**src/rtl/d_mem_pkg.sv**
```systemverilog
// Shared types and default constants for the data-memory arbiter.
package d_mem_pkg;

    typedef enum logic [0:0] {
        ARB_IDLE   = 1'b0,
        ARB_LOCKED = 1'b1
    } arb_state_e;

    localparam int DEF_NUM_REQ        = 2;
    localparam int DEF_MEM_SIZE_WORDS = 256;
    localparam int DEF_LOCK_MAX       = 64;

    typedef struct packed {
        logic        wr;
        logic [31:0] addr;
        logic [31:0] wdata;
        logic [3:0]  be;
        logic        lock;
    } mem_req_t;

    // Keep only the bytes selected by be; unselected lanes read as zero.
    function automatic logic [31:0] be_mask(input logic [31:0] data, input logic [3:0] be);
        logic [31:0] res;
        res = 32'h0000_0000;
        for (int b = 0; b < 4; b++) begin
            if (be[b]) begin
                res[8*b +: 8] = data[8*b +: 8];
            end else begin
                res[8*b +: 8] = 8'h00;
            end
        end
        return res;
    endfunction

endpackage

```
**src/rtl/d_mem_arb_if.sv**
```systemverilog
// Requester-side bus of the data-memory arbiter: requests in, grants and responses out.
interface d_mem_arb_if #(
    parameter int NUM_REQ = 2
);
    logic [NUM_REQ-1:0]       rq_req;
    logic [NUM_REQ-1:0]       rq_wr;
    logic [NUM_REQ-1:0][31:0] rq_addr;
    logic [NUM_REQ-1:0][31:0] rq_wdata;
    logic [NUM_REQ-1:0][3:0]  rq_be;
    logic [NUM_REQ-1:0]       rq_lock;
    logic [NUM_REQ-1:0]       rq_gnt;
    logic [NUM_REQ-1:0]       rsp_valid;
    logic [31:0]              rsp_rdata;
    logic                     rsp_err;
    logic                     lock_err;

    modport master (
        output rq_req, rq_wr, rq_addr, rq_wdata, rq_be, rq_lock,
        input  rq_gnt, rsp_valid, rsp_rdata, rsp_err, lock_err
    );

    modport slave (
        input  rq_req, rq_wr, rq_addr, rq_wdata, rq_be, rq_lock,
        output rq_gnt, rsp_valid, rsp_rdata, rsp_err, lock_err
    );
endinterface

```
**src/rtl/rr_arb.sv**
```systemverilog
// Combinational round-robin picker: first masked requester after the pointer, one-hot.
module rr_arb #(
    parameter int N  = 2,
    parameter int PW = 1
) (
    input  logic [N-1:0]  req_i,
    input  logic [PW-1:0] ptr_i,
    input  logic [N-1:0]  mask_i,
    output logic [N-1:0]  gnt_o
);
    logic [N-1:0]  req_m_s;
    logic          found_s;
    logic [PW-1:0] idx_s;

    // Cyclic scan starting one past the pointer; the pointer itself has lowest priority.
    always_comb begin
        req_m_s = req_i & mask_i;
        gnt_o   = '0;
        found_s = 1'b0;
        idx_s   = '0;
        for (int k = 1; k <= N; k++) begin
            idx_s = PW'((int'(ptr_i) + k) % N);
            if (!found_s && req_m_s[idx_s]) begin
                gnt_o[idx_s] = 1'b1;
                found_s      = 1'b1;
            end else begin
                found_s = found_s;
            end
        end
    end
endmodule

```
**src/rtl/d_mem_arb.sv**
```systemverilog
// Data-memory arbiter: round-robin with lock, range check and registered responses.
module d_mem_arb
    import d_mem_pkg::*;
#(
    parameter int NUM_REQ        = DEF_NUM_REQ,
    parameter int MEM_SIZE_WORDS = DEF_MEM_SIZE_WORDS,
    parameter int LOCK_MAX       = DEF_LOCK_MAX
) (
    input  logic               clk,
    input  logic               rst_n,
    d_mem_arb_if.slave         bus,
    output logic [31:0]        mem_addr,
    output logic               mem_wr_en,
    output logic [31:0]        mem_wr_data,
    output logic [3:0]         mem_byte_en,
    input  logic [31:0]        mem_rd_data
);
    localparam int PW = (NUM_REQ > 1) ? $clog2(NUM_REQ) : 1;
    localparam int CW = $clog2(LOCK_MAX) + 1;
    localparam logic [CW-1:0] CNT_MAX = CW'(LOCK_MAX - 1);

    arb_state_e          state_q, state_d;
    logic [PW-1:0]       owner_q, owner_d;
    logic [PW-1:0]       ptr_q, ptr_d;
    logic [CW-1:0]       cnt_q, cnt_d;
    logic [NUM_REQ-1:0]  rsp_valid_q, rsp_valid_d;
    logic [31:0]         rsp_rdata_q, rsp_rdata_d;
    logic                rsp_err_q, rsp_err_d;
    logic                lock_err_q, lock_err_d;

    mem_req_t            req_s [NUM_REQ];
    mem_req_t            sel_s;
    logic [NUM_REQ-1:0]  mask_s;
    logic [NUM_REQ-1:0]  pick_s;
    logic [NUM_REQ-1:0]  gnt_s;
    logic [PW-1:0]       gidx_s;
    logic                acc_s;
    logic                in_range_s;

    // Gather the per-requester bus fields into request records.
    always_comb begin
        for (int i = 0; i < NUM_REQ; i++) begin
            req_s[i] = '{wr: bus.rq_wr[i], addr: bus.rq_addr[i], wdata: bus.rq_wdata[i],
                         be: bus.rq_be[i], lock: bus.rq_lock[i]};
        end
    end

    // While locked only the owner is eligible; otherwise everyone is.
    always_comb begin
        mask_s = '0;
        case (state_q)
            ARB_IDLE:   mask_s = '1;
            ARB_LOCKED: mask_s[owner_q] = 1'b1;
            default:    mask_s = '1;
        endcase
    end

    rr_arb #(.N(NUM_REQ), .PW(PW)) u_rr_arb (
        .req_i  (bus.rq_req),
        .ptr_i  (ptr_q),
        .mask_i (mask_s),
        .gnt_o  (pick_s)
    );

    // Grant is suppressed while reset is held; decode the winner's index and request.
    always_comb begin
        gnt_s  = rst_n ? pick_s : '0;
        acc_s  = |gnt_s;
        gidx_s = '0;
        for (int i = 0; i < NUM_REQ; i++) begin
            if (gnt_s[i]) begin
                gidx_s = PW'(i);
            end else begin
                gidx_s = gidx_s;
            end
        end
        sel_s      = req_s[gidx_s];
        in_range_s = (sel_s.addr < 32'(MEM_SIZE_WORDS));
    end

    // Drive the memory from the granted requester; out-of-range accesses never write.
    always_comb begin
        mem_addr    = 32'h0000_0000;
        mem_wr_en   = 1'b0;
        mem_wr_data = 32'h0000_0000;
        mem_byte_en = 4'h0;
        if (acc_s) begin
            mem_addr    = sel_s.addr;
            mem_wr_data = sel_s.wdata;
            mem_wr_en   = sel_s.wr & in_range_s;
            mem_byte_en = in_range_s ? sel_s.be : 4'h0;
        end else begin
            mem_addr = 32'h0000_0000;
        end
    end

    // Next response: strobe for the winner, masked read data, range error flag.
    always_comb begin
        rsp_valid_d = gnt_s;
        rsp_rdata_d = 32'h0000_0000;
        rsp_err_d   = acc_s & ~in_range_s;
        if (acc_s && !sel_s.wr && in_range_s) begin
            rsp_rdata_d = be_mask(mem_rd_data, sel_s.be);
        end else begin
            rsp_rdata_d = 32'h0000_0000;
        end
    end

    // Arbitration FSM: pointer follows each winner, lock holds ownership with a timeout.
    always_comb begin
        state_d    = state_q;
        owner_d    = owner_q;
        cnt_d      = cnt_q;
        ptr_d      = acc_s ? gidx_s : ptr_q;
        lock_err_d = 1'b0;
        case (state_q)
            ARB_IDLE: begin
                if (acc_s && sel_s.lock) begin
                    state_d = ARB_LOCKED;
                    owner_d = gidx_s;
                    cnt_d   = '0;
                end else begin
                    state_d = ARB_IDLE;
                end
            end
            ARB_LOCKED: begin
                if (cnt_q != CNT_MAX) begin
                    cnt_d = cnt_q + CW'(1);
                end else begin
                    cnt_d = cnt_q;
                end
                if (acc_s && !sel_s.lock) begin
                    state_d = ARB_IDLE;
                end else if (cnt_q == CNT_MAX) begin
                    // Owner held on too long: serve this access, then force release.
                    state_d    = ARB_IDLE;
                    lock_err_d = 1'b1;
                end else begin
                    state_d = ARB_LOCKED;
                end
            end
            default: begin
                state_d = ARB_IDLE;
            end
        endcase
    end

    // State and response registers; reset drops any in-flight response.
    always_ff @(posedge clk or negedge rst_n) begin
        if (!rst_n) begin
            state_q     <= ARB_IDLE;
            owner_q     <= '0;
            ptr_q       <= PW'(NUM_REQ - 1);
            cnt_q       <= '0;
            rsp_valid_q <= '0;
            rsp_rdata_q <= 32'h0000_0000;
            rsp_err_q   <= 1'b0;
            lock_err_q  <= 1'b0;
        end else begin
            state_q     <= state_d;
            owner_q     <= owner_d;
            ptr_q       <= ptr_d;
            cnt_q       <= cnt_d;
            rsp_valid_q <= rsp_valid_d;
            rsp_rdata_q <= rsp_rdata_d;
            rsp_err_q   <= rsp_err_d;
            lock_err_q  <= lock_err_d;
        end
    end

    assign bus.rq_gnt    = gnt_s;
    assign bus.rsp_valid = rsp_valid_q;
    assign bus.rsp_rdata = rsp_rdata_q;
    assign bus.rsp_err   = rsp_err_q;
    assign bus.lock_err  = lock_err_q;

endmodule

```
**src/flat_wrapper.sv**
```systemverilog
// flat-port wrapper written by rule: the top's interface ports become plain ports
module d_mem_arb_flat import d_mem_pkg::*;
#(
    parameter int NUM_REQ        = DEF_NUM_REQ,
    parameter int MEM_SIZE_WORDS = DEF_MEM_SIZE_WORDS,
    parameter int LOCK_MAX       = DEF_LOCK_MAX
)
  (clk, rst_n, mem_addr, mem_wr_en, mem_wr_data, mem_byte_en, mem_rd_data, bus_rq_req, bus_rq_wr, bus_rq_addr, bus_rq_wdata, bus_rq_be, bus_rq_lock, bus_rq_gnt, bus_rsp_valid, bus_rsp_rdata, bus_rsp_err, bus_lock_err);
  d_mem_arb_if #(.NUM_REQ(NUM_REQ)) bus_i ();
  input  logic clk;
  input  logic rst_n;
  output logic [31:0] mem_addr;
  output logic mem_wr_en;
  output logic [31:0] mem_wr_data;
  output logic [3:0] mem_byte_en;
  input  logic [31:0] mem_rd_data;
  input wire logic [$bits(bus_i.rq_req)-1:0] bus_rq_req;
  input wire logic [$bits(bus_i.rq_wr)-1:0] bus_rq_wr;
  input wire logic [$bits(bus_i.rq_addr)-1:0] bus_rq_addr;
  input wire logic [$bits(bus_i.rq_wdata)-1:0] bus_rq_wdata;
  input wire logic [$bits(bus_i.rq_be)-1:0] bus_rq_be;
  input wire logic [$bits(bus_i.rq_lock)-1:0] bus_rq_lock;
  output wire logic [$bits(bus_i.rq_gnt)-1:0] bus_rq_gnt;
  output wire logic [$bits(bus_i.rsp_valid)-1:0] bus_rsp_valid;
  output wire logic [$bits(bus_i.rsp_rdata)-1:0] bus_rsp_rdata;
  output wire logic [$bits(bus_i.rsp_err)-1:0] bus_rsp_err;
  output wire logic [$bits(bus_i.lock_err)-1:0] bus_lock_err;
  assign bus_i.rq_req = bus_rq_req;
  assign bus_i.rq_wr = bus_rq_wr;
  assign bus_i.rq_addr = bus_rq_addr;
  assign bus_i.rq_wdata = bus_rq_wdata;
  assign bus_i.rq_be = bus_rq_be;
  assign bus_i.rq_lock = bus_rq_lock;
  assign bus_rq_gnt = bus_i.rq_gnt;
  assign bus_rsp_valid = bus_i.rsp_valid;
  assign bus_rsp_rdata = bus_i.rsp_rdata;
  assign bus_rsp_err = bus_i.rsp_err;
  assign bus_lock_err = bus_i.lock_err;
  d_mem_arb #(.NUM_REQ(NUM_REQ), .MEM_SIZE_WORDS(MEM_SIZE_WORDS), .LOCK_MAX(LOCK_MAX)) u_core (.clk(clk), .rst_n(rst_n), .bus(bus_i), .mem_addr(mem_addr), .mem_wr_en(mem_wr_en), .mem_wr_data(mem_wr_data), .mem_byte_en(mem_byte_en), .mem_rd_data(mem_rd_data));
endmodule
```
**config.mk**
```make
export PLATFORM = ihp-sg13g2
export DESIGN_NAME = d_mem_arb_flat
export DESIGN_NICKNAME = d
export VERILOG_FILES = /design/src/rtl/d_mem_pkg.sv /design/src/rtl/d_mem_arb_if.sv /design/src/rtl/rr_arb.sv /design/src/rtl/d_mem_arb.sv /design/src/flat_wrapper.sv
export SDC_FILE = /design/constraint.sdc
export NUM_CORES = 1
export LEC_CHECK = 0
export BUFFER_PORTS_ARGS = -buffer_cell sg13g2_buf_4
export CAP_MARGIN = 10
export CORE_UTILIZATION = 45
export CTS_BUF_LIST = sg13g2_buf_8 sg13g2_buf_16
export DETAILED_ROUTE_END_ITERATION = 10
export GPL_ROUTABILITY_DRIVEN = 0
export HOLD_SLACK_MARGIN = 0.15
export PLACE_DENSITY_LB_ADDON = 0.08
export RECOVER_POWER = 50
export SYNTH_ARGS = -nofsm -noshare
export SYNTH_HDL_FRONTEND = slang
export SYNTH_SLANG_ARGS = --single-unit
```
**constraint.sdc**
```tcl
create_clock -name clk -period 2.1 [get_ports clk]
set_input_delay 0.315 -clock clk [delete_from_list [all_inputs] [get_ports clk]]
set_output_delay 0.315 -clock clk [all_outputs]
set_load 0.01 [all_outputs]
```
; Word level (Yosys, flattened, before mapping)
; Cells that the tools add are included.
[totals]
ff_bits = 46
out_inout_bits = 107
[classes]
bitwise = 7
n_addsub = 3
n_eq_ne = 4
muxes = 39
n_reduce_logical = 14
order_cmp = 8
[op_table]
columns = cell, count
row1 = $mux W70, 3
row2 = $mux W32, 3
row3 = $lt A32 B9 Y1 const B, 1
row4 = $mux W8, 4
row5 = $mux W1, 16
row6 = $mux W7, 2
row7 = $pmux W7 S2, 1
row8 = $logic_and A1 B1 Y1, 8
row9 = $mux W4, 2
row10 = $add A7 B1 Y7 const B, 1
row11 = $eq A7 B6 Y1 const B, 1
row12 = $ne A7 B6 Y1 const B, 1
row13 = $lt A1 B2 Y1 const B, 3
row14 = $mux W2, 3
row15 = $pmux W2 S2, 1
row16 = $reduce_and A2 Y1, 2
row17 = $demux W1 S1, 3
row18 = $ge A1 B1 Y1 const B, 3
row19 = $logic_not A1 Y1, 3
row20 = $add A1 B1 Y1 const B, 2
row21 = $and A1 B1 Y1, 2
row22 = $and A2 B2 Y2, 1
row23 = $ge A2 B2 Y1 const B, 1
row24 = $ne A2 B1 Y1 const B, 1
row25 = other kinds (6), 7

; Logic depth before layout (Yosys ltp)
; Gate-level depths: netlist (run 1).
[depth]
ltp_word = 22
depth_mapped = 9

; Hierarchy
; A second synthesis (run 1) with hierarchy kept.
[unflattened]
cells_unflattened = 396
hier_area_um2 = 5253.0
[by_module_without_submodules]
columns = module, area_each_um2, instances, seq_area_each_um2, cells_per_inst
row1 = d_mem_arb, 5205.8, 1, 2253.5, 392
row2 = rr_arb, 47.2, 1, 0.0, 4

; Worst setup path after synthesis (run 1)
; No wires, ideal clock.
[synth_path]
path_type = input-to-output
from = input bus_rq_req[1]
to = output mem_addr[0]
path_buffers = 2
t_arrival_ns = 1.144
path_slack_ns = 0.641
path_stages = 8
required_ns = 1.785
cell_sequence = nand2_1 nand2b_1 or2_2 inv_4 buf_1 buf_1 nand2_1 a21oi_1
[synth_between]
elab_chain_cells = 14
word_cells_on_any_way = 19
classes_between = mux: 13 / bitwise: 3 / reduce/logical: 3
[synth_lines]
columns = element, line
row1 = start: declaration, flat_wrapper.sv:17  ; input wire logic [$bits(bus_i.rq_req)-1:0] bus_rq_req;
row2 = $and A2 B2 Y2 (*), rr_arb.sv:17  ; req_m_s = req_i & mask_i;
row3 = $mux W1 (implied by the code) (2 in a row), rr_arb.sv:23  ; if (!found_s && req_m_s[idx_s]) begin
row4 = $mux W1, rr_arb.sv:23
row5 = $logic_not A1 Y1, rr_arb.sv:23
row6 = $logic_and A1 B1 Y1, rr_arb.sv:23
row7 = $mux W2 (*), rr_arb.sv:23
row8 = $mux W2 (*), d_mem_arb.sv:67  ; gnt_s = rst_n ? pick_s : '0;
row9 = $mux W1, d_mem_arb.sv:71  ; if (gnt_s[i]) begin
row10 = $not A1 Y2 (implied by the code), d_mem_arb.sv:77  ; sel_s = req_s[gidx_s];
row11 = $mux W70 (implied by the code) (3 in a row), d_mem_arb.sv:77
row12 = $mux W32 (*), d_mem_arb.sv:87  ; if (acc_s) begin
row13 = end: declaration, flat_wrapper.sv:12  ; output logic [31:0] mem_addr;
; Mark *: on every way between the ends. The rest lies on a longest branch, timed or not. The select of a mux whose other input is x is not followed.

; Worst setup path in the final report (run 1)
[layout_path]
from = input bus_rq_req[0]
to = output mem_addr[15]
; The elaborated chain is that of the path after synthesis.

==> results_dict.tcl, run 1 <==
set metrics [dict create \
    status "complete, no violations" \
    syn-num-nets 584 \
    endpoint "mem_addr[15]" \
    drive_gt1_frac 0.360 \
    grt_start_max_net_pins 9 \
    multi_input_area_um2 2900 \
    worst-path-buf-inv 5 \
    irDropWorstVdd_uv 7150 \
    r2r_start "u_core.owner_q" \
    yosysUniqueCellTypes 28 \
    p_leak_nw 215 \
    clkTransAtPathRegs_ns 0.03 \
    synth_area_per_cell_um2 13.4 \
    hold_path_class "input pin to register" \
    drv_fanout 0 \
    dieArea_um2 21100 \
    p_int_w 0.00212 \
    clockBufferDepth 2 \
    wirelength_mm 22.0 \
    maxCapViolCount 0 \
    vias 4109 \
    syn_inst 408 \
    cts_made_buffers 9 \
    worstPathArrival_ns 1.58 \
    ant_nets 0 \
    cts_tree "built" \
    antenna_cells 0 \
    grt_overflow_total 0 \
    final_common_cell "buf_4" \
    max-slew-margin-rel 0.847 \
    core_area_um2 11600 \
    p_comb_frac 0.344 \
    crit_path_end_kind "primary output" \
    syn2layout_area_growth_pct 78.2 \
    cts_sinks 46 \
    grt_usage 0.139 \
    via_per_inst 5.71 \
    r2r_cells 9 \
    final_cell_mix "buf_4, nand2_1, a21oi_1" \
    startpoint "bus_rq_req[0]" \
    r2r_slack_ns 0.39 \
    regArea_um2 2250 \
    fin_cells 720 \
    start_util 0.470 \
    crit_cells 10 \
    grt_first_pass_wirelength_mm 32.0 \
    finalCritPeriodShare 0.905 \
    required_ns 1.78 \
    die_w_um 145 \
    drv_slew 0 \
    tns_ns 0 \
    crit_chain "buf_4, nor2b_2, and2_1, or2_2, buf_1, buf_1, buf_1, nand2_1, a21oi_1, buf_4" \
    synth_seq_cells 46 \
    dp_cells 709 \
    fin_nets 896 \
    drcViolationCount 0 \
    cts-root-buf "buf_8" \
    post_cts.repair.setup_buffers 0 \
    yosys.area.top_type "dfrbpq_1" \
    tap_cells 0 \
    cp_slowest_cell "buf_1" \
    crit_type "input pin to primary output" \
    worst_pin_slew_ns 0.383 \
    synth_warnings 1 \
    pwr-share-seq 0.471 \
    seq_area_frac_synth 0.412 \
    dp_hpwl_mm 19.0 \
    drt-pass1-iter-count 5 \
    place_area_um2 9680 \
    drt_iter0_drc 283 \
    cp_common_cell "buf_1" \
    ctsResizeCount 0 \
    htree_levels 3 \
    antenna_found_initial 0 \
    cts_hold_buf 0 \
    grt_pass1_vias 4025 \
    reg2reg_to "u_core.bus.rsp_rdata[22]" \
    io_pins 283 \
    cp-start-kind "input pin" \
    fillers 454 \
    portBuffers 282 \
    worst_clock_skew_ns 0.00381 \
    wl_per_cell_um 30.5 \
    report.power.total_w 0.00289 \
    fmax_mhz 526 \
    cp_top_family "buffers and inverters" \
    switching_power_w 0.000772 \
    synth_top_area_frac 0.412 \
    fp.dieH_um 145 \
    finalCriticalPeriod_ns 1.90 \
    synth.top_cells.by_area "dfrbpq_1, nand2_1, a21oi_1, and3_1, buf_1" \
    final_area_um2 9750 \
    powerDensity_nw_per_um2 296 \
    p_clk_frac 0.184 \
    row_count 28 \
    slowest_delay_ns 0.19 \
    p_sw_frac 0.267 \
    rsz0062_at_grt "no" \
    path_max_fanout 8 \
    finalHoldViolations 0 \
    syn_area_um2 5470 \
    postLayoutCoreUtil 0.838 \
    clock_latency_ns 0.17 \
    finalSetupViolCount 0 \
]
## metrics by stage
stage,hold WS [ns],worst slack (ns)
after floorplan,0.264,0.641
after global routing,0.280,0.0346
after detailed placement,0.286,0.212
final,0.294,0.200
after CTS,0.287,0.209
after global placement,0.281,0.264
## state kept, by name, indices dropped and copies added (netlist names)
name,cells
u_core.ptr_q,1
u_core.state_q,1
u_core.bus.lock_err,1
u_core.bus.rsp_err,1
u_core.cnt_q,7
u_core.bus.rsp_rdata,32
u_core.owner_q,1
u_core.bus.rsp_valid,2
## logic make-up after synthesis
logic type      count (synthesis)  share of synthesized area
compound gates                 87                      0.146
xor+xnor                        3                    0.00796
simple gates                  231                      0.365
buf+inv                        38                     0.0590
flops                          46                      0.412
mux                             3                    0.00995
## cells in the mapped netlist, drive strengths merged
cell	instances
nor2	16
a22oi	5
nand3	2
nand2b	7
or2	3
nand2	139
and4	1
buf	29
and3	33
inv	9
nor2b	3
nor4	12
xnor2	3
and2	1
nand4	4
a21oi	68
mux2	3
nor3	5
dfrbpq	46
nand3b	5
o21ai	14
## cell type report
class / count / area share
clock buffer: 9 / 0.0218
clock inverter: 2 / 0.00112
inverter: 9 / 0.00558
multi-input combinational: 324 / 0.297
sequential: 46 / 0.231
timing repair buffer: 330 / 0.444
## worst reg2reg max path, stage delays in order (launching register included)
cell	delay (ns)
dfrbpq_1	0.19
nand2b_1	0.09
nand2b_1	0.09
or2_2	0.20
inv_4	0.06
buf_1	0.11
mux2_1	0.20
nor3_2	0.31
buf_2	0.19
and3_1	0.14
## metal layers
| metal | vias up | wire length, um | GRT usage |
|---|---|---|---|
| Metal2 | 1893 | 11200 | 0.359 |
| Metal5 | - | 38 | 0 |
| Metal3 | 173 | 9680 | 0.213 |
| Metal1 | 2039 | - | - |
| Metal4 | 4 | 1110 | 0.00371 |
## worst min path at each step
stage / startpoint / end / slack [ns] / cells after the start
after floorplan: u_core.cnt_q[6] / u_core.cnt_q[6] / 0.26 / 2
after global placement: u_core.cnt_q[6] / u_core.cnt_q[6] / 0.28 / 2
after detailed placement: u_core.ptr_q / u_core.ptr_q / 0.29 / 1
after CTS: mem_rd_data[16] / u_core.bus.rsp_rdata[16] / 0.29 / 2
after global routing: mem_rd_data[5] / u_core.bus.rsp_rdata[5] / 0.28 / 2
final: mem_rd_data[16] / u_core.bus.rsp_rdata[16] / 0.29 / 2
## power groups by stage
stage	logic [W]	clock network [W]	registers, W
2_1_floorplan	0.000443	0	0.00136
3_3_place_gp	0.000955	0	0.00136
3_5_place_dp	0.000989	0	0.00137
4_1_cts	0.00100	0.000533	0.00136
5_1_grt	0.00108	0.000568	0.00137
6_report	0.000994	0.000533	0.00136
Power figures use the tool's default switching activity.
==> inputs of run 2 (changes only) <==
Settings changed: HOLD_SLACK_MARGIN 0.15 to 0.02, PLACE_DENSITY set to 0.89, PLACE_DENSITY_LB_ADDON 0.08 to not set.
==> results_dict.tcl, run 2 (same netlist as run 1, synthesis figures left out) <==
set metrics [dict create \
    p_sw_frac 0.269 \
    largest_register_ffs 32 \
    p_clk_frac 0.185 \
    htree_levels 3 \
    route.metal3.wl_mm 10.8 \
    finalCritPeriodShare 0.932 \
    finalCriticalPeriod_ns 1.96 \
    wirelength_mm 22.7 \
    portBuffers 282 \
    crit_type "input pin to primary output" \
    row_count 28 \
    tap_cells 0 \
    antenna_cells 0 \
    tns_ns 0 \
    metal2_length_mm 11.1 \
    irDropWorstVdd_uv 3790 \
    finalHoldViolations 0 \
    dp_cells 710 \
    wl_per_cell_um 31.5 \
    p_leak_nw 218 \
    cts_tree "built" \
    p_comb_frac 0.346 \
    drv_fanout 0 \
    clockBufferDepth 2 \
    pwr-share-seq 0.469 \
    fin_ws_ns 0.143 \
    io_pins 283 \
    max-slew-margin-rel 0.834 \
    final_cell_mix "buf_4, nand2_1, buf_1" \
    wl_metal4_um 864 \
    drt-pass1-iter-count 5 \
    regArea_um2 2250 \
    cts_made_buffers 9 \
    vias 4145 \
    status "complete, no violations" \
    grt_pass1_vias 4129 \
    grt_start_max_net_pins 9 \
    maxCapViolCount 0 \
    worst_clock_skew_ns 0.00303 \
    fin_cells 721 \
    fin_nets 897 \
    drv_slew 0 \
    antenna_found_initial 0 \
    fmax_mhz 511 \
    ctsResizeCount 1 \
    syn2layout_area_growth_pct 77.2 \
    finalSetupViolCount 0 \
    die_w_um 145 \
    start_util 0.470 \
    cts-root-buf "buf_8" \
    drive_gt1_frac 0.358 \
    drt_iter0_drc 331 \
    dieArea_um2 21100 \
    drcViolationCount 0 \
    core_area_um2 11600 \
    path_max_fanout 5 \
    fp.dieH_um 145 \
    final_common_cell "buf_4" \
    dp_slack_ns 0.0893 \
    via_per_inst 5.75 \
    hold_path_class "input pin to register" \
    ant_nets 0 \
    post_cts.repair.setup_buffers 0 \
    multi_input_area_um2 2900 \
    crit_path_end_kind "primary output" \
    fillers 461 \
    grt_overflow_total 0 \
    grt_usage 0.143 \
    cts_sinks 46 \
    p_int_w 0.00212 \
    required_ns 1.78 \
    cp-start-kind "input pin" \
    cts_hold_buf 0 \
    dp_hpwl_mm 19.3 \
    clkTransAtPathRegs_ns 0.03 \
    switching_power_w 0.000781 \
    worstPathArrival_ns 1.64 \
    clock_latency_ns 0.17 \
    powerDensity_nw_per_um2 299 \
    worst_pin_slew_ns 0.416 \
    grt_first_pass_wirelength_mm 32.7 \
    rsz0062_at_grt "no" \
]
## run 2: power groups by stage
stage          Combinational (W)  Clock [W]  Sequential [W]
6_report                 0.00101   0.000536         0.00136
5_1_grt                  0.00109   0.000575         0.00137
3_5_place_dp            0.000994          0         0.00137
4_1_cts                  0.00100   0.000537         0.00136
3_3_place_gp            0.000960          0         0.00137
2_1_floorplan           0.000443          0         0.00136
## run 2: path summary, 6_finish.rpt
kind	cells after the start	startpoint	endpoint	slack, ns
worst max-delay path	8	bus_rq_addr[45]	mem_byte_en[3]	0.14
worst min-delay path	2	mem_rd_data[8]	u_core.bus.rsp_rdata[8]	0.29
worst max register to register	8	u_core.owner_q	u_core.bus.rsp_rdata[26]	0.34
worst min register to register	2	u_core.cnt_q[6]	u_core.cnt_q[6]	0.30
max in group asynchronous	6	rst_n	u_core.bus.rsp_rdata[23]	0.48
min in group asynchronous	2	rst_n	u_core.bus.rsp_rdata[0]	0.55
## run 2: per-layer routing
metal / global-route usage / part of all wire / up-vias
Metal2: 0.350 / 0.49 / 1942
Metal4: 0.00240 / 0.038 / 0
Metal3: 0.233 / 0.48 / 162
Metal5: 0 / 0 / -
Metal1: - / - / 2041
## run 2: stage by stage
step                area, um2  hold WS, ns  utilization  total power, W
global placement         9650        0.275        0.830         0.00233
global route             9700        0.276        0.834         0.00303
detailed placement       9650        0.288        0.830         0.00236
finish                   9700        0.291        0.834         0.00290
CTS                      9880        0.285        0.850         0.00290
floorplan                5470        0.264            -         0.00180
## run 2: final cells by class
| type | count | area share |
|---|---|---|
| timing repair buffer | 331 | 0.440 |
| inverter | 9 | 0.00561 |
| multi-input combinational | 324 | 0.299 |
| clock buffer | 9 | 0.0219 |
| clock inverter | 2 | 0.00112 |
| sequential | 46 | 0.232 |
## run 2: critical path: stages
cell	delay [ns]
buf_4	0.06
nor4_1	0.25
buf_1	0.13
nand4_1	0.21
nor3_2	0.28
a22oi_1	0.15
nor2_1	0.12
buf_4	0.13
